Note: the PDK is modified. The flow below ran on IHP SG13G2 with a modified .lib file, in which the cells' delays, pin capacitances and power were randomly rescaled. The results are therefore not those of the original IHP SG13G2. The other PDK files (.lef, .gds, wire RC) are unchanged.

`config.mk`:
```
export PLATFORM = ihp-sg13g2
export DESIGN_NAME = serial_to_parallel
export DESIGN_NICKNAME = d
export VERILOG_FILES = /design/src/rtl/serial_to_parallel_pkg.sv /design/src/rtl/serial_to_parallel.sv
export SDC_FILE = /design/constraint.sdc
export NUM_CORES = 1
export LEC_CHECK = 0
export BUFFER_PORTS_ARGS = -buffer_cell sg13g2_buf_2
export CAP_MARGIN = 20
export CORE_AREA = 18 18 88 91
export CTS_CLUSTER_SIZE = 5
export DETAILED_ROUTE_END_ITERATION = 10
export DIE_AREA = 0 0 106 109
export LIB_FILES = /design/modified/sg13g2_stdcell_typ_1p20V_25C.lib
export PLACE_DENSITY = 0.55
export REMOVE_ABC_BUFFERS = 1
export SLEW_MARGIN = 10
export SYNTH_ARGS = -nofsm -noshare
export SYNTH_HDL_FRONTEND = slang
export SYNTH_SLANG_ARGS = --single-unit
```
`constraint.sdc`:
```
create_clock -name clk -period 1.9 [get_ports clk]
set_input_delay 0.19 -clock clk [delete_from_list [all_inputs] [get_ports clk]]
set_output_delay 0.19 -clock clk [all_outputs]
set_load 0.02 [all_outputs]
```
`src/rtl/serial_to_parallel_pkg.sv`:
```
// Shared definitions for the serial-to-parallel receiver.
// Comma character, lock depth and alignment state encoding.
package serial_to_parallel_pkg;

   localparam logic [7:0] COM_CHAR_DEF   = 8'hBC;
   localparam int         LOCK_COUNT_DEF = 4;

   typedef enum logic [1:0] {
      HUNT   = 2'd0,
      SYNC   = 2'd1,
      ACTIVE = 2'd2
   } state_t;

endpackage

```
`src/rtl/serial_to_parallel.sv`:
```
// Serial bit stream to byte deserializer with comma alignment.
// Hunts for COM_CHAR, locks after LOCK_COUNT aligned commas.
module serial_to_parallel
   import serial_to_parallel_pkg::*;
#(
   parameter logic [7:0] COM_CHAR   = COM_CHAR_DEF,
   parameter int         LOCK_COUNT = LOCK_COUNT_DEF
) (
   input  logic       clk,
   input  logic       reset,
   input  logic       data_in,
   output logic [7:0] data_out,
   output logic       valid_out,
   output logic       active
);

   localparam int CW = $clog2(LOCK_COUNT + 1);
   localparam logic [CW-1:0] LOCK_V = CW'(LOCK_COUNT);

   state_t          state;
   state_t          state_n;
   logic [7:0]      sr;
   logic [7:0]      cand;
   logic            is_com;
   logic            boundary;
   logic [2:0]      bit_cnt;
   logic [2:0]      bit_cnt_n;
   logic [CW-1:0]   com_cnt;
   logic [CW-1:0]   com_cnt_n;
   logic [7:0]      data_n;
   logic            valid_n;

   // The byte completed by the bit arriving at this edge.
   assign cand     = {sr[6:0], data_in};
   assign is_com   = (cand == COM_CHAR);
   assign boundary = (bit_cnt == 3'd7);

   // Free-running shift register, one bit per edge.
   always_ff @(posedge clk or negedge reset) begin
      if (!reset) sr <= '0;
      else        sr <= cand;
   end

   // Alignment decisions and byte delivery.
   always_comb begin
      state_n   = state;
      bit_cnt_n = bit_cnt;
      com_cnt_n = com_cnt;
      data_n    = data_out;
      valid_n   = 1'b0;
      case (state)
         HUNT: begin
            if (is_com) begin
               state_n   = SYNC;
               com_cnt_n = CW'(1);
               bit_cnt_n = 3'd0;
            end
         end
         SYNC: begin
            bit_cnt_n = bit_cnt + 3'd1;
            if (boundary) begin
               if (is_com) begin
                  if (com_cnt != LOCK_V)
                     com_cnt_n = com_cnt + CW'(1);
                  if (com_cnt_n == LOCK_V)
                     state_n = ACTIVE;
               end else begin
                  state_n   = HUNT;
                  com_cnt_n = '0;
                  bit_cnt_n = 3'd0;
               end
            end
         end
         ACTIVE: begin
            bit_cnt_n = bit_cnt + 3'd1;
            if (boundary) begin
               data_n  = cand;
               valid_n = !is_com;
            end
         end
         default: begin
            state_n   = HUNT;
            com_cnt_n = '0;
            bit_cnt_n = 3'd0;
         end
      endcase
   end

   // State, counters and registered outputs.
   always_ff @(posedge clk or negedge reset) begin
      if (!reset) begin
         state     <= HUNT;
         bit_cnt   <= 3'd0;
         com_cnt   <= '0;
         data_out  <= 8'h00;
         valid_out <= 1'b0;
         active    <= 1'b0;
      end else begin
         state     <= state_n;
         bit_cnt   <= bit_cnt_n;
         com_cnt   <= com_cnt_n;
         data_out  <= data_n;
         valid_out <= valid_n;
         active    <= (state_n == ACTIVE);
      end
   end

endmodule

```
`ihp-sg13g2_excerpts/config.mk`:
```
# Some lines of ihp-sg13g2/config.mk
# A value set with ?= is a default, which the design's own settings replace.
export DONT_USE_CELLS += \
sg13g2_lgcp_1 \
sg13g2_sighold \
sg13g2_slgcp_1 \
sg13g2_dfrbp_2
export MIN_ROUTING_LAYER    ?= Metal2
export MAX_ROUTING_LAYER    ?= Metal5
```
`ihp-sg13g2_excerpts/tech.lef`:
```
# Some lines of ihp-sg13g2/lef/sg13g2_tech.lef
LAYER Metal1
  TYPE ROUTING ;
  DIRECTION HORIZONTAL ;
  PITCH 0.42 ;
  WIDTH 0.16 ;
END Metal1
LAYER Metal2
  TYPE ROUTING ;
  DIRECTION VERTICAL ;
  PITCH 0.48 ;
  WIDTH 0.20 ;
END Metal2
LAYER Metal3
  TYPE ROUTING ;
  DIRECTION HORIZONTAL ;
  PITCH 0.42 ;
  WIDTH 0.20 ;
END Metal3
LAYER Metal4
  TYPE ROUTING ;
  DIRECTION VERTICAL ;
  PITCH 0.48 ;
  WIDTH 0.20 ;
END Metal4
LAYER Metal5
  TYPE ROUTING ;
  DIRECTION HORIZONTAL ;
  PITCH 0.42 ;
  WIDTH 0.20 ;
END Metal5
# Some lines of ihp-sg13g2/lef/sg13g2_stdcell.lef
SITE CoreSite
  CLASS CORE ;
  SIZE 0.48 BY 3.78 ;
END CoreSite
```
`ihp-sg13g2_excerpts/setRC.tcl`:
```
# Some lines of ihp-sg13g2/setRC.tcl
# Resistance in kohm and capacitance in pF, per um of wire. Final timing uses extracted values instead.
set_layer_rc -layer Metal2 -resistance 2.53519E-03 -capacitance 1.69121E-04
set_layer_rc -layer Metal3 -resistance 1.54329E-03 -capacitance 1.82832E-04
set_layer_rc -layer Metal4 -resistance 6.31424E-04 -capacitance 1.66454E-04
set_layer_rc -layer Metal5 -resistance 6.84051E-04 -capacitance 8.57431E-05
set_wire_rc -signal -resistance 2.07259E-03 -capacitance 1.73072E-04
set_wire_rc -clock -resistance 2.48603E-03 -capacitance 1.44812E-04
```
`ihp-sg13g2_excerpts/modified/cells.lib`:
```
/* Modified .lib (not the original IHP SG13G2 values) */
/* An excerpt, not the whole library; the values are the modified ones that the flow read. It holds,
   for a selection of cell families, the type with the most instances after synthesis of run 1. It
   also covers part of the worst setup path after layout of run 1. Delay tables are given for some
   arcs of that path, cut to the rows and columns near its slews and loads. Of an arc's conditions,
   only those that set its delay on the path are kept. The other tables are samples, cut to their
   first index points. Everything else is left out. */
/* /design/modified/sg13g2_stdcell_typ_1p20V_25C.lib (modified) */
library (sg13g2_stdcell_typ_1p20V_25C) {
  delay_model : table_lookup;
  capacitive_load_unit (1,pf);
  leakage_power_unit : "1pW";
  time_unit : "1ns";
  voltage_unit : "1V";
  nom_voltage : 1.2;
  power_lut_template (POWER_7x7ds1) {
    variable_1 : input_transition_time;
    variable_2 : total_output_net_capacitance;
  }
  lu_table_template (TIMING_DELAY_7x7ds1) {
    variable_1 : input_net_transition;
    variable_2 : total_output_net_capacitance;
  }
  power_lut_template (passive_POWER_7x1ds1) {
    variable_1 : input_transition_time;
  }
  cell (sg13g2_a21oi_1) {
    area : 9.072;
    cell_leakage_power : 140.807;
    pin (Y) {
      direction : "output";
      function : "!((A1*A2)+B1)";
      timing () {
        related_pin : "A1";
        timing_sense : negative_unate;
        timing_type : combinational;
        cell_rise (TIMING_DELAY_7x7ds1) {
          index_1 ("0.0186, 0.0966, 0.174");
          index_2 ("0.001, 0.0234, 0.039");
          values ( \
            "0.0431574, 0.164407, 0.247237", \
            "0.066836, 0.194269, 0.277489", \
            "0.0797977, 0.219376, 0.303655" \
          );
        }
      }
    }
    pin (A1) {
      direction : "input";
      capacitance : 0.00367698;
      rise_capacitance : 0.00364282;
      fall_capacitance : 0.00371114;
    }
    pin (A2) {
      direction : "input";
      capacitance : 0.00372038;
      rise_capacitance : 0.0037769;
      fall_capacitance : 0.00366386;
    }
    pin (B1) {
      direction : "input";
      capacitance : 0.00351151;
      rise_capacitance : 0.00359754;
      fall_capacitance : 0.0034255;
    }
  }
  cell (sg13g2_and3_1) {
    area : 12.7008;
    cell_leakage_power : 362.255;
    pin (X) {
      direction : "output";
      function : "(A*B*C)";
      timing () {
        related_pin : "A";
        timing_sense : positive_unate;
        timing_type : combinational;
        cell_rise (TIMING_DELAY_7x7ds1) {
          index_1 ("0.0186, 0.0966, 0.174");
          index_2 ("0.001, 0.0234, 0.039");
          values ( \
            "0.0854054, 0.157233, 0.198997", \
            "0.115615, 0.187927, 0.229966", \
            "0.137607, 0.211377, 0.253436" \
          );
        }
      }
    }
    pin (A) {
      direction : "input";
      capacitance : 0.00296679;
      rise_capacitance : 0.00295846;
      fall_capacitance : 0.00297511;
    }
    pin (B) {
      direction : "input";
      capacitance : 0.00294186;
      rise_capacitance : 0.00299114;
      fall_capacitance : 0.00289258;
    }
    pin (C) {
      direction : "input";
      capacitance : 0.0029513;
      rise_capacitance : 0.00301463;
      fall_capacitance : 0.00288797;
    }
  }
  cell (sg13g2_buf_4) {
    area : 14.5152;
    cell_leakage_power : 468.922;
    pin (X) {
      direction : "output";
      function : "A";
      timing () {
        related_pin : "A";
        timing_sense : positive_unate;
        timing_type : combinational;
        cell_rise (TIMING_DELAY_7x7ds1) {
          index_1 ("0.0186, 0.0966, 0.174");
          index_2 ("0.001, 0.0936");
          values ( \
            "0.0999164, 0.206526", \
            "0.158712, 0.266989", \
            "0.200317, 0.312081" \
          );
        }
      }
    }
    pin (A) {
      direction : "input";
      capacitance : 0.00425747;
      rise_capacitance : 0.00443808;
      fall_capacitance : 0.00407688;
    }
  }
  cell (sg13g2_dfrbpq_1) {
    area : 48.9888;
    cell_leakage_power : 924.034;
    pin (Q) {
      direction : "output";
      function : "IQ";
      timing () {
        related_pin : "CLK";
        timing_sense : non_unate;
        timing_type : rising_edge;
        cell_rise (TIMING_DELAY_7x7ds1) {
          index_1 ("0.0186, 0.0966, 0.174");
          index_2 ("0.001, 0.0234, 0.039");
          values ( \
            "0.19539, 0.276945, 0.33109", \
            "0.242354, 0.324627, 0.378918", \
            "0.27444, 0.356563, 0.410839" \
          );
        }
      }
    }
    pin (CLK) {
      direction : "input";
      capacitance : 0.00329592;
      rise_capacitance : 0.00353353;
      fall_capacitance : 0.00301871;
      internal_power () {
        rise_power (passive_POWER_7x1ds1) {
          index_1 ("0.0186, 0.0966");
          values ( \
            "0.00806416, 0.00778216" \
          );
        }
      }
    }
    pin (D) {
      direction : "input";
      capacitance : 0.00168935;
      rise_capacitance : 0.00167734;
      fall_capacitance : 0.00170137;
    }
    pin (RESET_B) {
      direction : "input";
      capacitance : 0.00605313;
      rise_capacitance : 0.00606494;
      fall_capacitance : 0.00604327;
    }
    ff (IQ,IQN) {
      clear : "RESET_B'";
      clocked_on : "CLK";
      next_state : "D";
    }
  }
  cell (sg13g2_inv_1) {
    area : 5.4432;
    cell_leakage_power : 90.0946;
    pin (Y) {
      direction : "output";
      function : "!(A)";
      timing () {
        related_pin : "A";
        timing_sense : negative_unate;
        timing_type : combinational;
        cell_rise (TIMING_DELAY_7x7ds1) {
          index_1 ("0.0186, 0.0966, 0.174");
          index_2 ("0.001, 0.0234, 0.039");
          values ( \
            "0.0269398, 0.111215, 0.167859", \
            "0.0521818, 0.166866, 0.225768", \
            "0.0647917, 0.210949, 0.27672" \
          );
        }
      }
    }
    pin (A) {
      direction : "input";
      capacitance : 0.0029248;
      rise_capacitance : 0.00297758;
      fall_capacitance : 0.00287202;
    }
  }
  cell (sg13g2_mux2_1) {
    area : 18.144;
    cell_leakage_power : 403.996;
    pin (X) {
      direction : "output";
      function : "(!S*A0)+(S*A1)";
      timing () {
        related_pin : "S";
        timing_sense : negative_unate;
        timing_type : combinational;
        when : "(A0 * !A1)";
        cell_fall (TIMING_DELAY_7x7ds1) {
          index_1 ("0.174, 0.3294, 0.6408");
          index_2 ("0.001, 0.0234");
          values ( \
            "0.270572, 0.362814", \
            "0.313295, 0.405668", \
            "0.375784, 0.468191" \
          );
        }
      }
      internal_power () {
        related_pin : "S";
        rise_power (POWER_7x7ds1) {
          index_1 ("0.0186, 0.0966, 0.174");
          index_2 ("0.001, 0.0234, 0.039");
          values ( \
            "0.00608144, 0.00633644, 0.00635486", \
            "0.00602024, 0.00626231, 0.00630144", \
            "0.00599933, 0.00619397, 0.00623524" \
          );
        }
      }
    }
    pin (A0) {
      direction : "input";
      capacitance : 0.00314202;
      rise_capacitance : 0.00319;
      fall_capacitance : 0.00309403;
    }
    pin (A1) {
      direction : "input";
      capacitance : 0.00325961;
      rise_capacitance : 0.0033074;
      fall_capacitance : 0.00321182;
    }
    pin (S) {
      direction : "input";
      capacitance : 0.00570685;
      rise_capacitance : 0.00575915;
      fall_capacitance : 0.00565455;
    }
  }
  cell (sg13g2_nand3_1) {
    area : 9.072;
    cell_leakage_power : 194.422;
    pin (Y) {
      direction : "output";
      function : "!(A*B*C)";
      timing () {
        related_pin : "B";
        timing_sense : negative_unate;
        timing_type : combinational;
        cell_fall (TIMING_DELAY_7x7ds1) {
          index_1 ("0.0966, 0.174, 0.3294");
          index_2 ("0.0234, 0.039, 0.0648");
          values ( \
            "0.191836, 0.27222, 0.404614", \
            "0.218965, 0.300753, 0.433614", \
            "0.265333, 0.353471, 0.4901" \
          );
        }
      }
    }
    pin (A) {
      direction : "input";
      capacitance : 0.00285097;
      rise_capacitance : 0.00288658;
      fall_capacitance : 0.00281536;
    }
    pin (B) {
      direction : "input";
      capacitance : 0.0029794;
      rise_capacitance : 0.00308376;
      fall_capacitance : 0.00287503;
    }
    pin (C) {
      direction : "input";
      capacitance : 0.00294938;
      rise_capacitance : 0.00306925;
      fall_capacitance : 0.00282951;
    }
  }
  cell (sg13g2_nor2_1) {
    area : 7.2576;
    cell_leakage_power : 207.309;
    pin (Y) {
      direction : "output";
      function : "!(A+B)";
    }
    pin (A) {
      direction : "input";
      capacitance : 0.00377044;
      rise_capacitance : 0.0037351;
      fall_capacitance : 0.00380578;
    }
    pin (B) {
      direction : "input";
      capacitance : 0.00361963;
      rise_capacitance : 0.00371103;
      fall_capacitance : 0.00352822;
    }
  }
  cell (sg13g2_nor2_2) {
    area : 10.8864;
    pin (Y) {
      direction : "output";
      function : "!(A+B)";
      timing () {
        related_pin : "A";
        timing_sense : negative_unate;
        timing_type : combinational;
        cell_rise (TIMING_DELAY_7x7ds1) {
          index_1 ("0.174, 0.3294");
          index_2 ("0.039, 0.0648, 0.108");
          values ( \
            "0.180235, 0.24611, 0.354072", \
            "0.21901, 0.290695, 0.402823" \
          );
        }
      }
    }
    pin (A) {
      direction : "input";
      capacitance : 0.00719612;
      rise_capacitance : 0.00713942;
      fall_capacitance : 0.00725281;
    }
    pin (B) {
      direction : "input";
      capacitance : 0.00694936;
      rise_capacitance : 0.00713139;
      fall_capacitance : 0.00676731;
    }
  }
  cell (sg13g2_o21ai_1) {
    area : 9.072;
    cell_leakage_power : 253.28;
    pin (Y) {
      direction : "output";
      function : "!((A1+A2)*B1)";
      timing () {
        related_pin : "A1";
        timing_sense : negative_unate;
        timing_type : combinational;
        cell_rise (TIMING_DELAY_7x7ds1) {
          index_1 ("0.0186, 0.0966");
          index_2 ("0.001, 0.0234, 0.039");
          values ( \
            "0.0614942, 0.205737, 0.304505", \
            "0.0877204, 0.235549, 0.334578" \
          );
        }
      }
      internal_power () {
        related_pin : "B1";
        rise_power (POWER_7x7ds1) {
          index_1 ("0.0186, 0.0966");
          index_2 ("0.001, 0.0234");
          values ( \
            "0.0012083, 0.00157471", \
            "0.00109887, 0.00140631" \
          );
        }
      }
    }
    pin (A1) {
      direction : "input";
      capacitance : 0.0043493;
      rise_capacitance : 0.00446879;
      fall_capacitance : 0.00422981;
    }
    pin (A2) {
      direction : "input";
      capacitance : 0.00430937;
      rise_capacitance : 0.00455053;
      fall_capacitance : 0.00406822;
    }
    pin (B1) {
      direction : "input";
      capacitance : 0.00414042;
      rise_capacitance : 0.00425651;
      fall_capacitance : 0.00402434;
    }
  }
  cell (sg13g2_or3_1) {
    area : 12.7008;
    cell_leakage_power : 181.665;
    pin (X) {
      direction : "output";
      function : "(A+B+C)";
      timing () {
        related_pin : "A";
        timing_sense : positive_unate;
        timing_type : combinational;
        cell_rise (TIMING_DELAY_7x7ds1) {
          index_1 ("0.0186, 0.0966, 0.174");
          index_2 ("0.001, 0.0234, 0.039");
          values ( \
            "0.0723032, 0.148061, 0.197016", \
            "0.118095, 0.194294, 0.243205", \
            "0.149228, 0.22665, 0.275518" \
          );
        }
      }
    }
    pin (A) {
      direction : "input";
      capacitance : 0.00233481;
      rise_capacitance : 0.00234433;
      fall_capacitance : 0.00232529;
    }
    pin (B) {
      direction : "input";
      capacitance : 0.00227487;
      rise_capacitance : 0.00230794;
      fall_capacitance : 0.00224179;
    }
    pin (C) {
      direction : "input";
      capacitance : 0.00216277;
      rise_capacitance : 0.00224945;
      fall_capacitance : 0.0020761;
    }
  }
  cell (sg13g2_xnor2_1) {
    area : 14.5152;
    cell_leakage_power : 360.319;
    pin (Y) {
      direction : "output";
      function : "!(A^B)";
      timing () {
        related_pin : "A";
        timing_sense : non_unate;
        timing_type : combinational;
        cell_rise (TIMING_DELAY_7x7ds1) {
          index_1 ("0.0186, 0.0966, 0.174");
          index_2 ("0.001, 0.0234, 0.039");
          values ( \
            "0.0576599, 0.1976, 0.292928", \
            "0.0868541, 0.231698, 0.327412", \
            "0.10499, 0.261149, 0.35769" \
          );
        }
      }
    }
    pin (A) {
      direction : "input";
      capacitance : 0.00685858;
      rise_capacitance : 0.00689908;
      fall_capacitance : 0.00681809;
    }
    pin (B) {
      direction : "input";
      capacitance : 0.00620774;
      rise_capacitance : 0.00623372;
      fall_capacitance : 0.00618175;
    }
  }
}
```
Results with the modified .lib:
* After elaboration in Yosys (flattened, before gate mapping) *
Cells that the tools add are included.

word-level totals
  register bits after elaboration = 25
  bits in latches = 0
  memory bits (writable) = 0
  ROM bits = 0
  output and inout bits = 10
  memories kept = 0

cells by class
  add/subtract/negate cells = 2
  multiply operators = 0
  div/mod/pow operators = 0
  order comparisons = 0
  equality and inequality tests = 9
  shifts and indexed selects = 0
  multiplexer cells = 19
  bitwise logic cells = 1
  reduce and logical (&&, ||, !) cells = 4

operator list
  cell                   count
  $mux W3                10
  $pmux W3 S3            2
  $eq A8 B8 Y1 const B   1
  $mux W2                4
  $add A3 B1 Y3 const B  2
  $eq A3 B3 Y1 const B   2
  $pmux W2 S3            1
  $eq A2 B2 Y1 const B   2
  $ne A2 B2 Y1 const B   2
  $ne A3 B3 Y1 const B   1
  $reduce_and A3 Y1      1
  $eq A2 B1 Y1 const B   1
  $logic_not A2 Y1       1
  $mux W1                2
  $reduce_and A2 Y1      1
  $logic_not A1 Y1       1
  $not A1 Y1             1

* Logic depth before layout (Yosys ltp) *
Gate-level depths: netlist of run 1.

  depth in word-level cells = 11
  depth in mapped cells = 5
  depth with buffers taken out = 4

* Worst setup path before layout of run 1 *
Ideal clock, no wire load.

  path type = register to register
  from = reg bit_cnt[0]
  to = reg data_out[0]
  arrival time = 0.936 ns
  required time = 1.741 ns
  slack = 0.805 ns
  cell stages (with the launch flop) = 5
  period minus slack after synthesis = 1.095 ns
  path through = dfrbpq_1 -> nand3_1 -> buf_4 -> nor2_2 -> mux2_1

on the way
  cells in the longest elaborated chain, start to end = 2

RTL lines
  what                                RTL line                   source
  start: declaration                  serial_to_parallel.sv:26   logic [2:0] bit_cnt;
  start signal: assignment            serial_to_parallel.sv:100  bit_cnt <= bit_cnt_n;
  $eq A3 B3 Y1                        serial_to_parallel.sv:36   assign boundary = (bit_cnt == 3'd7);
  $reduce_and A2 Y1 (no source line)  -
  end signal: assignment              serial_to_parallel.sv:102  data_out <= data_n;
  end: declaration                    serial_to_parallel.sv:12   output logic [7:0] data_out,

Every way passes these cells.
A chain may end at the register's enable or synchronous reset.

* Worst setup path in the final report of run 1 *
  from = reg bit_cnt[0]
  to = reg data_out[7]

The elaborated chain is that of the path after synthesis.

* Use of the excerpt's cells after synthesis of run 1 *
instances and area
  cell type                      count  total area (um^2)
  dfrbpq_1                       24     1175.7
  o21ai_1                        9      81.6
  mux2_1                         8      145.2
  nand3_1                        5      45.4
  nor2_1                         5      36.3
  a21oi_1                        4      36.3
  buf_4                          3      43.5
  inv_1                          3      16.3
  xnor2_1                        1      14.5
  and3_1                         1      12.7
  or3_1                          1      12.7
  nor2_2                         1      10.9
  types not in the excerpt (16)  26     266.7
  total                          91     1897.8

* Worst setup path after layout of run 1, arc by arc *
Extracted parasitics: loads include the wires, and delays are computed at the effective capacitance, not at the whole load.

launch
  path type = register to register
  clock arrival at the launching flip-flop = 0.2892 ns

arc by arc
  cell type  pins      edges         wire delay to the input (ns)  slew at the input (ns)  output load (pF)  arc delay (ns)  arrival at the output (ns)
  dfrbpq_1   CLK -> Q  rise -> rise  0.0000                        0.0691                  0.0298            0.3298          0.6190
  nand3_1    B -> Y    rise -> fall  0.0003                        0.1580                  0.0312            0.2536          0.8729
  nor2_2     A -> Y    fall -> rise  0.0004                        0.2374                  0.0632            0.2588          1.1321
  mux2_1     S -> X    rise -> fall  0.0015                        0.2446                  0.0033            0.2994          1.4330

end of the path
  arrival time = 1.4331 ns
  required time = 2.0412 ns
  slack = 0.6082 ns

Results with the modified .lib:
==> impl_metrics.yaml, run 1 <==
place:
  dp_hpwl_mm: 1.99
  numPortBuffers: 12
  place.gp.congestion: 0.468
  place_area_mm2: 0.00199
layout:
  final_nets: 114
  antenna_cells: 0
  postLayoutCellArea_mm2: 0.00206
  drive_gt1_share_pct: 19.3
  area_delta_synth_final_pct: 8.80
power_and_ir_drop:
  leakage_nw: 481
  power.total_mw: 0.812
  irDropWorstVdd_v: 0.00218
  powerDensity_mw_per_mm2: 393
floorplanning:
  die-area_mm2: 0.0116
  pin_count: 13
  core_mm2: 0.00500
  start_util_pct: 38.0
  rows: 19
  well_tap_count: 0
  die_w_um: 106
  die_h_um: 109
flow_run:
  max_cap_viol_count: 0
drt:
  drt-initial-drc-count: 40
  firstDrtPassIters: 4
  ant_nets: 0
  avgRoutedWirePerCell_um: 24.6
  drcViolationCount: 0
  dr_total_vias: 700
  routed_wirelength_mm: 2.68
  drt-vias-per-instance: 6.42
clock_tree:
  root_buffer: "buf_4"
  post_cts_resized: 0
  h-tree-depth: 2
  clk_latency_ps: 290
  postCtsSetupRepairBufs: 0
  cts_hold_buf: 0
  cts_made_buffers: 5
  cts_tree: "done"
  path_clk_slew_ps: 70
  cts.sinks: 24
  clk_path_buf_depth: 2
grt:
  grt_use_metal2_pct: 7.68
  grt_pass1_wl_mm: 4.36
  grt.busiest_layer: "Metal2"
  grt_max_degree: 9
  grt_overflow: 0
  grt.metal3_usage_pct: 6.41
  track_usage_pct: 3.50
  metal4_usage_pct: 0
  grt_pass1_vias: 752
  antenna_found_initial: 0
sta:
  relSlewSlack_pct: 85.8
  setup_viol: 0
  fin_crit_sh_pct: 68.0
  skew_ps: 7.55
  rsz0062_at_grt: "no"
  fanout_violations: 0
  post-route-min-period_ps: 1290
  finalSetupTns_ps: 0
  worstMarginPinSlew_ps: 355
  fmax_ghz: 0.774
  hold_violations: 0
  maxSlewViolCount: 0
synthesis:
  yosysMostFrequentCell: "dfrbpq_1"
  yosys.area.top_type: "dfrbpq_1"
  ys_top_cells_by_area: "dfrbpq_1, mux2_1, o21ai_1"
  synth.distinct_cells: 28
  ys_top_cells_by_count: "dfrbpq_1, o21ai_1, mux2_1"
  syn_area_mm2: 0.00190
  yosys_warnings: 1
  synth_top_area_share_pct: 62.0
  synth.ff_latch_count: 24
  yosysSeqAreaShare_pct: 62.0
  synth_ff_type: "dfrbpq_1"
  avgSynthCellArea_um2: 20.9
  synthCells: 91
status:
  status: "finished, final reports clean"
worst_setup_path:
  worstPathMaxFanout: 8
  arrival_ps: 1430
  start_kind: "flip-flop"
  crit_type: "flip-flop to flip-flop"
  required_ps: 2040
  cp-end-kind: "flip-flop"
min_path:
  hold_path.class: "input pin to flip-flop"
-- where the power goes --
part | switching, mW | internal (mW) | total [mW]
Combinational | 0.0487 | 0.0249 | 0.0736
Clock | 0.115 | 0.0572 | 0.173
Sequential | 0.0366 | 0.529 | 0.566
Total | 0.200 | 0.611 | 0.812
-- cell families (layout without fill, tap and decap cells) --
logic type / after synthesis / after routing / synth area share, %
compound gates: 16 / 16 / 8.22
buf+inv: 6 / 24 / 3.15
xor+xnor: 2 / 2 / 1.53
mux: 8 / 8 / 7.65
flops: 24 / 24 / 62.0
simple gates: 35 / 35 / 17.5
-- critical path, cell delays in order, from the launching register on --
cell	delay (ps)
dfrbpq_1	330
nand3_1	250
nor2_2	260
mux2_1	300
-- layer usage --
| layer | up-vias | wire length (um) | part of all wire (%) |
|---|---|---|---|
| Metal4 | 0 | 6 | 0.22 |
| Metal2 | 318 | 1390 | 52 |
| Metal1 | 378 | - | - |
| Metal3 | 4 | 1290 | 48 |
| Metal5 | - | 0 | 0 |
-- final cells by class --
cell class	instances	area, um2
flip-flops and latches	24	1180
fillers	318	2930
inverters	3	16.3
repair buffers	16	138
clock buffers	5	72.6
multi-input cells	61	662
-- path summary, 6_finish.rpt --
kind	end	cells after the start	slack (ps)	startpoint
min in group asynchronous	sr[0]$_DFF_PN0_	1	250	reset
worst max-delay path	data_out[7]$_DFFE_PN0P_	3	610	bit_cnt[0]$_DFFE_PN0P_
worst max register to register	data_out[7]$_DFFE_PN0P_	3	610	bit_cnt[0]$_DFFE_PN0P_
worst min register to register	sr[4]$_DFF_PN0_	0	290	sr[3]$_DFF_PN0_
max in group asynchronous	data_out[1]$_DFFE_PN0P_	2	1160	reset
worst min-delay path	sr[0]$_DFF_PN0_	1	30	data_in
-- registers in the layout, indices dropped and copies added, names as in the netlist --
signal	count
bit_cnt	3
valid_out	1
state	2
data_out	8
sr	7
com_cnt	3
-- cells in the final DEF (no fill, tap or decap), drive strengths merged --
master / Yosys / layout
dfrbpq: 24 / 24
buf: 3 / 21
o21ai: 9 / 9
mux2: 8 / 8
nor2: 6 / 6
nand3: 5 / 5
nand2: 5 / 5
nand2b: 4 / 4
a21oi: 4 / 4
nand4: 3 / 3
inv: 3 / 3
nor2b: 3 / 3
or2: 2 / 2
nor3: 2 / 2
nand3b: 1 / 1
or3: 1 / 1
a21o: 1 / 1
and2: 1 / 1
xnor2: 1 / 1
nor4: 1 / 1
and3: 1 / 1
xor2: 1 / 1
a221oi: 1 / 1
a22oi: 1 / 1
-- metrics by stage --
stage / util (%) / hold WS, ps / instances / setup WS [ps]
final: 41.3 / 34.9 / 109 / 608
after global routing: 41.3 / 10.3 / 109 / 513
after CTS: 41.3 / 28.8 / 109 / 602
after detailed placement: 39.9 / 270 / 104 / 624
after global placement: 39.9 / 265 / 104 / 648
after floorplan: - / 230 / 88 / 775
Note: power is estimated with default switching activity, not from simulation.
==> run 2: changes to the inputs <==
- clock period: 1.9 -> 1.3 ns (I/O delays scaled with it)
Results with the modified .lib:
==> run 2 against run 1 <==
  * Critical path depth rose by 3
  * Global-route usage up 0.29 points
  * Clock power up 46%
  * Routed wire length is 4.3% higher
  * Register-to-register slack got worse by 500 ps
  * Via count is 0.29% lower
  * Clock skew up 3.4 ps
  * Cell count up 2.8%
  * Total power is 47% higher
  * Sequential share of layout area shrank 0.89 points
  * Non-clock buffer count grew 3
  * Largest cell class unchanged
  * Highest routed layer unchanged
==> impl_metrics.yaml, run 2 (synthesized netlist as in run 1, its figures left out) <==
sta:
  finalSetupTns_ps: 0
  rsz0062_at_grt: "no"
  worstMarginPinSlew_ps: 300
  skew_ps: 10.9
  fin_crit_sh_pct: 95.4
  setup_viol: 0
  relSlewSlack_pct: 88.0
  maxSlewViolCount: 0
  fmax_ghz: 0.806
  post-route-min-period_ps: 1240
  fanout_violations: 0
  fin_ws_ps: 59.4
  hold_violations: 0
worst_setup_path:
  required_ps: 1450
  cp_slowest_cell: "dlygate4sd3_1"
  start_kind: "input pin"
  rrSetupSlack_ps: 110
  crit_type: "input pin to flip-flop"
  critPathMaxStageDelay_ps: 510
  reg2reg_from: "bit_cnt[0]$_DFFE_PN0P_"
  worstPathMaxFanout: 6
  crit_chain: "dlygate4sd3_1 -> buf_2 -> or2_1 -> or3_1 -> a21o_1 -> a21oi_1"
  r2r-end: "com_cnt[2]$_DFFE_PN0P_"
  cp-end-kind: "flip-flop"
  arrival_ps: 1390
  reg2reg_depth: 5
layout:
  final_common_cell: "dfrbpq_1"
  antenna_cells: 0
  top_regs: "data_out x8, sr x7"
  regMostFlops: "data_out"
  largest_register_ffs: 8
  layout.cells.most_common_list: "dfrbpq_1, buf_2, o21ai_1"
  drive_gt1_share_pct: 19.6
  area_delta_synth_final_pct: 10.5
  final_nets: 117
drt:
  firstDrtPassIters: 4
  ant_nets: 0
  avgRoutedWirePerCell_um: 25.0
  drt-initial-drc-count: 38
  dr_total_vias: 698
  routed_wirelength_mm: 2.80
  drcViolationCount: 0
  drt-vias-per-instance: 6.23
floorplanning:
  start_util_pct: 38.0
  rows: 19
  well_tap_count: 0
  die_h_um: 109
  core_mm2: 0.00500
  pin_count: 13
  die-area_mm2: 0.0116
  die_w_um: 106
min_path:
  hold_path.class: "input pin to asynchronous set/reset pin"
power_and_ir_drop:
  pwr-share-clk_pct: 21.1
  p_sw_share_pct: 24.7
  leakage_nw: 482
  powerDensity_mw_per_mm2: 568
  irDropWorstVdd_v: 0.00547
  switchingPower_mw: 0.294
  pwr-share-seq_pct: 68.7
  power.share.combinational_pct: 10.1
  p_int_mw: 0.896
place:
  numPortBuffers: 12
  dp_hpwl_mm: 2.11
  place.gp.congestion: 0.467
  dp_slack_ps: 145
clock_tree:
  postCtsSetupRepairBufs: 0
  clk_path_buf_depth: 2
  root_buffer: "buf_4"
  cts.sinks: 24
  clk_latency_ps: 300
  cts_made_buffers: 5
  h-tree-depth: 2
  path_clk_slew_ps: 70
  cts_tree: "done"
status:
  status: "finished, final reports clean"
grt:
  antenna_found_initial: 0
  track_usage_pct: 3.79
  grt_overflow: 0
  grt_max_degree: 9
  grt_pass1_vias: 807
  grt_pass1_wl_mm: 4.69
flow_run:
  max_cap_viol_count: 0
## run 2: per-layer routing
metal   global-route usage (%)  wire length [um]  part of all wire [%]
Metal5                       0                 0                     0
Metal4                       0                19                  0.68
Metal3                    6.50              1310                    47
Metal2                    8.86              1470                    52
## run 2: cell type report
type                            instances  area, um2
Sequential cell                        24       1180
Inverter                                3       16.3
Clock buffer                            5       72.6
Timing Repair Buffer                   19        171
Fill cell                             305       2900
Multi-Input combinational cell         61        662
## run 2: worst max path at each step
stage / startpoint / to / slack [ps]
floorplan: bit_cnt[0]$_DFFE_PN0P_ / data_out[0]$_DFFE_PN0P_ / 180
global placement: bit_cnt[0]$_DFFE_PN0P_ / com_cnt[2]$_DFFE_PN0P_ / 140
detailed placement: bit_cnt[0]$_DFFE_PN0P_ / com_cnt[2]$_DFFE_PN0P_ / 150
CTS: data_in / state[0]$_DFF_PN0_ / 50
global route: data_in / com_cnt[1]$_DFFE_PN0P_ / 6
finish: data_in / state[0]$_DFF_PN0_ / 60
## run 2: power by group through the flow
stage               registers (mW)  clock network, mW  logic [mW]
global route                 0.823              0.287       0.140
CTS                          0.819              0.263       0.120
finish                       0.819              0.252       0.121
detailed placement           0.834                  0       0.117
floorplan                    0.828                  0      0.0787
global placement             0.830                  0       0.114
## run 2: what timing repair did
item                      CTS  global route
hold buffers                1             0
resized for setup           0             0
hold endpoints to repair    1             0
## run 2: metrics by stage
| step | instance area [um2] | cells | total power, mW | utilization, % | hold WS, ps |
|---|---|---|---|---|---|
| 2_1_floorplan | 1850 | 88 | 0.906 | - | 170 |
| 3_3_place_gp | 2010 | 106 | 0.945 | 40.2 | 266 |
| 3_5_place_dp | 2010 | 106 | 0.950 | 40.2 | 274 |
| 4_1_cts | 2100 | 112 | 1.20 | 42.0 | 154 |
| 5_1_grt | 2100 | 112 | 1.25 | 42.0 | 154 |
| 6_report | 2100 | 112 | 1.19 | 42.0 | 158 |
## run 2: critical path, delay by kind of cell
family,cells,cell delay [ps]
buffers and inverters,2,640
AOI/OAI and AO/OA,2,190
and+or+nand+nor,2,430
==> run 3: changes to the inputs <==
- CORE_AREA: 18 18 88 91 -> 18 18 99 102
- DIE_AREA: 0 0 106 109 -> 0 0 117 120
- PLACE_DENSITY: 0.55 -> unset
Results with the modified .lib:
==> run 3 against run 2 <==
  * Clock power is essentially flat
  * Fmax increased by 3.9%
  * Non-clock buffer count shrank 1
  * First-iteration DRC count grew 63%
  * Total power up 0.24%
  * Hold slack worse by 68 ps
  * Largest cell class unchanged
  * Critical path type is now flip-flop to flip-flop
==> impl_metrics.yaml, run 3 (synthesized netlist as in run 1, its figures left out) <==
layout:
  final_common_cell: "dfrbpq_1"
  drive_gt1_share_pct: 18.9
  layout.cells.most_common_list: "dfrbpq_1, buf_2, o21ai_1"
  final_core_util_pct: 32.6
  largest_register_ffs: 8
  antenna_cells: 0
  area_delta_synth_final_pct: 10.0
  regMostFlops: "data_out"
  final_nets: 116
  top_regs: "data_out x8, sr x7"
sta:
  rsz0062_at_grt: "no"
  fanout_violations: 0
  skew_ps: 5.70
  hold_violations: 0
  fin_crit_sh_pct: 91.8
  maxSlewViolCount: 0
  post-route-min-period_ps: 1190
  setup_viol: 0
  worstMarginPinSlew_ps: 373
  fmax_ghz: 0.838
  relSlewSlack_pct: 85.1
  finalSetupTns_ps: 0
drt:
  drt-initial-drc-count: 62
  ant_nets: 0
  avgRoutedWirePerCell_um: 25.6
  dr_total_vias: 751
  drcViolationCount: 0
  routed_wirelength_mm: 2.84
  drt-vias-per-instance: 6.77
  firstDrtPassIters: 4
floorplanning:
  well_tap_count: 0
  start_util_pct: 29.6
  rows: 21
  die_h_um: 120
  core_mm2: 0.00640
  die-area_mm2: 0.0140
  pin_count: 13
  die_w_um: 117
flow_run:
  max_cap_viol_count: 0
place:
  numPortBuffers: 12
  place.gp.congestion: 0.477
  dp_hpwl_mm: 2.18
grt:
  grt_overflow: 0
  grt_pass1_wl_mm: 4.58
  grt_pass1_vias: 749
  track_usage_pct: 2.98
  antenna_found_initial: 0
  grt_max_degree: 9
worst_setup_path:
  r2r-end: "com_cnt[2]$_DFFE_PN0P_"
  reg2reg_depth: 5
  start_kind: "flip-flop"
  crit_type: "flip-flop to flip-flop"
  arrival_ps: 1320
  reg2reg_from: "bit_cnt[0]$_DFFE_PN0P_"
  cp-end-kind: "flip-flop"
  worstPathMaxFanout: 7
  required_ps: 1430
  rrSetupSlack_ps: 110
clock_tree:
  clk_latency_ps: 290
  root_buffer: "buf_4"
  cts.sinks: 24
  cts_tree: "done"
  postCtsSetupRepairBufs: 0
  cts_made_buffers: 5
  h-tree-depth: 2
  clk_path_buf_depth: 2
  path_clk_slew_ps: 70
power_and_ir_drop:
  p_sw_share_pct: 24.9
  pwr-share-seq_pct: 68.8
  irDropWorstVdd_v: 0.00341
  powerDensity_mw_per_mm2: 572
  leakage_nw: 722
  power.share.combinational_pct: 10.3
  switchingPower_mw: 0.298
  pwr-share-clk_pct: 20.9
  p_int_mw: 0.896
status:
  status: "finished, final reports clean"
min_path:
  hold_path.class: "input pin to asynchronous set/reset pin"
run 3: changes by cell type in the layout (fill, tap and decap cells not counted):
cell	previous run	this run
buf_2	13	11
buf_1	5	6
or3_1	1	0
or3_2	0	1
run 3: routing by layer:
metal	vias to the layer above	track usage [%]	wire length [um]
Metal5	-	0	0
Metal3	28	4.99	1350
Metal1	381	-	-
Metal2	342	7.22	1400
Metal4	0	0	95
run 3: worst max-delay path, stage by stage (launching register included):
cell      delay [ps]
dfrbpq_1         340
nand3_1          140
buf_1            200
nor2_1           130
nand4_1          120
a22oi_1          100
run 3: stage by stage:
step	std cells	worst slack, ps	total power, mW	area (um2)	hold slack [ps]
2_1_floorplan	88	175	0.906	1850	170
4_1_cts	112	33.6	1.20	2100	84.9
6_report	111	106	1.19	2090	89.8
3_5_place_dp	106	161	0.954	2010	270
3_3_place_gp	106	222	0.941	2010	273
5_1_grt	111	59.4	1.25	2090	75.3
run 3: final cells by class:
class / instances / area, um2
fillers: 405 / 4310
flip-flops and latches: 24 / 1180
multi-input cells: 61 / 664
repair buffers: 18 / 160
clock buffers: 5 / 72.6
inverters: 3 / 16.3
run 3: how the worst max path moves through the flow:
stage                      startpoint                      end
4_1_cts                       data_in       state[0]$_DFF_PN0_
2_1_floorplan  bit_cnt[0]$_DFFE_PN0P_  data_out[0]$_DFFE_PN0P_
5_1_grt                       data_in       state[0]$_DFF_PN0_
6_report       bit_cnt[0]$_DFFE_PN0P_   com_cnt[2]$_DFFE_PN0P_
3_5_place_dp   bit_cnt[0]$_DFFE_PN0P_   com_cnt[2]$_DFFE_PN0P_
3_3_place_gp   bit_cnt[0]$_DFFE_PN0P_   com_cnt[2]$_DFFE_PN0P_
run 3: power groups by stage:
stage | clock [mW] | combinational [mW] | sequential (mW)
floorplan | 0 | 0.0787 | 0.828
global placement | 0 | 0.111 | 0.830
detailed placement | 0 | 0.120 | 0.835
CTS | 0.261 | 0.122 | 0.820
global route | 0.286 | 0.137 | 0.826
finish | 0.250 | 0.123 | 0.822
run 3: timing repair:
action,CTS,global route
setup endpoints to repair,0,1
gates resized for setup,0,1
hold buffers,1,0
endpoints found under the hold margin,1,0
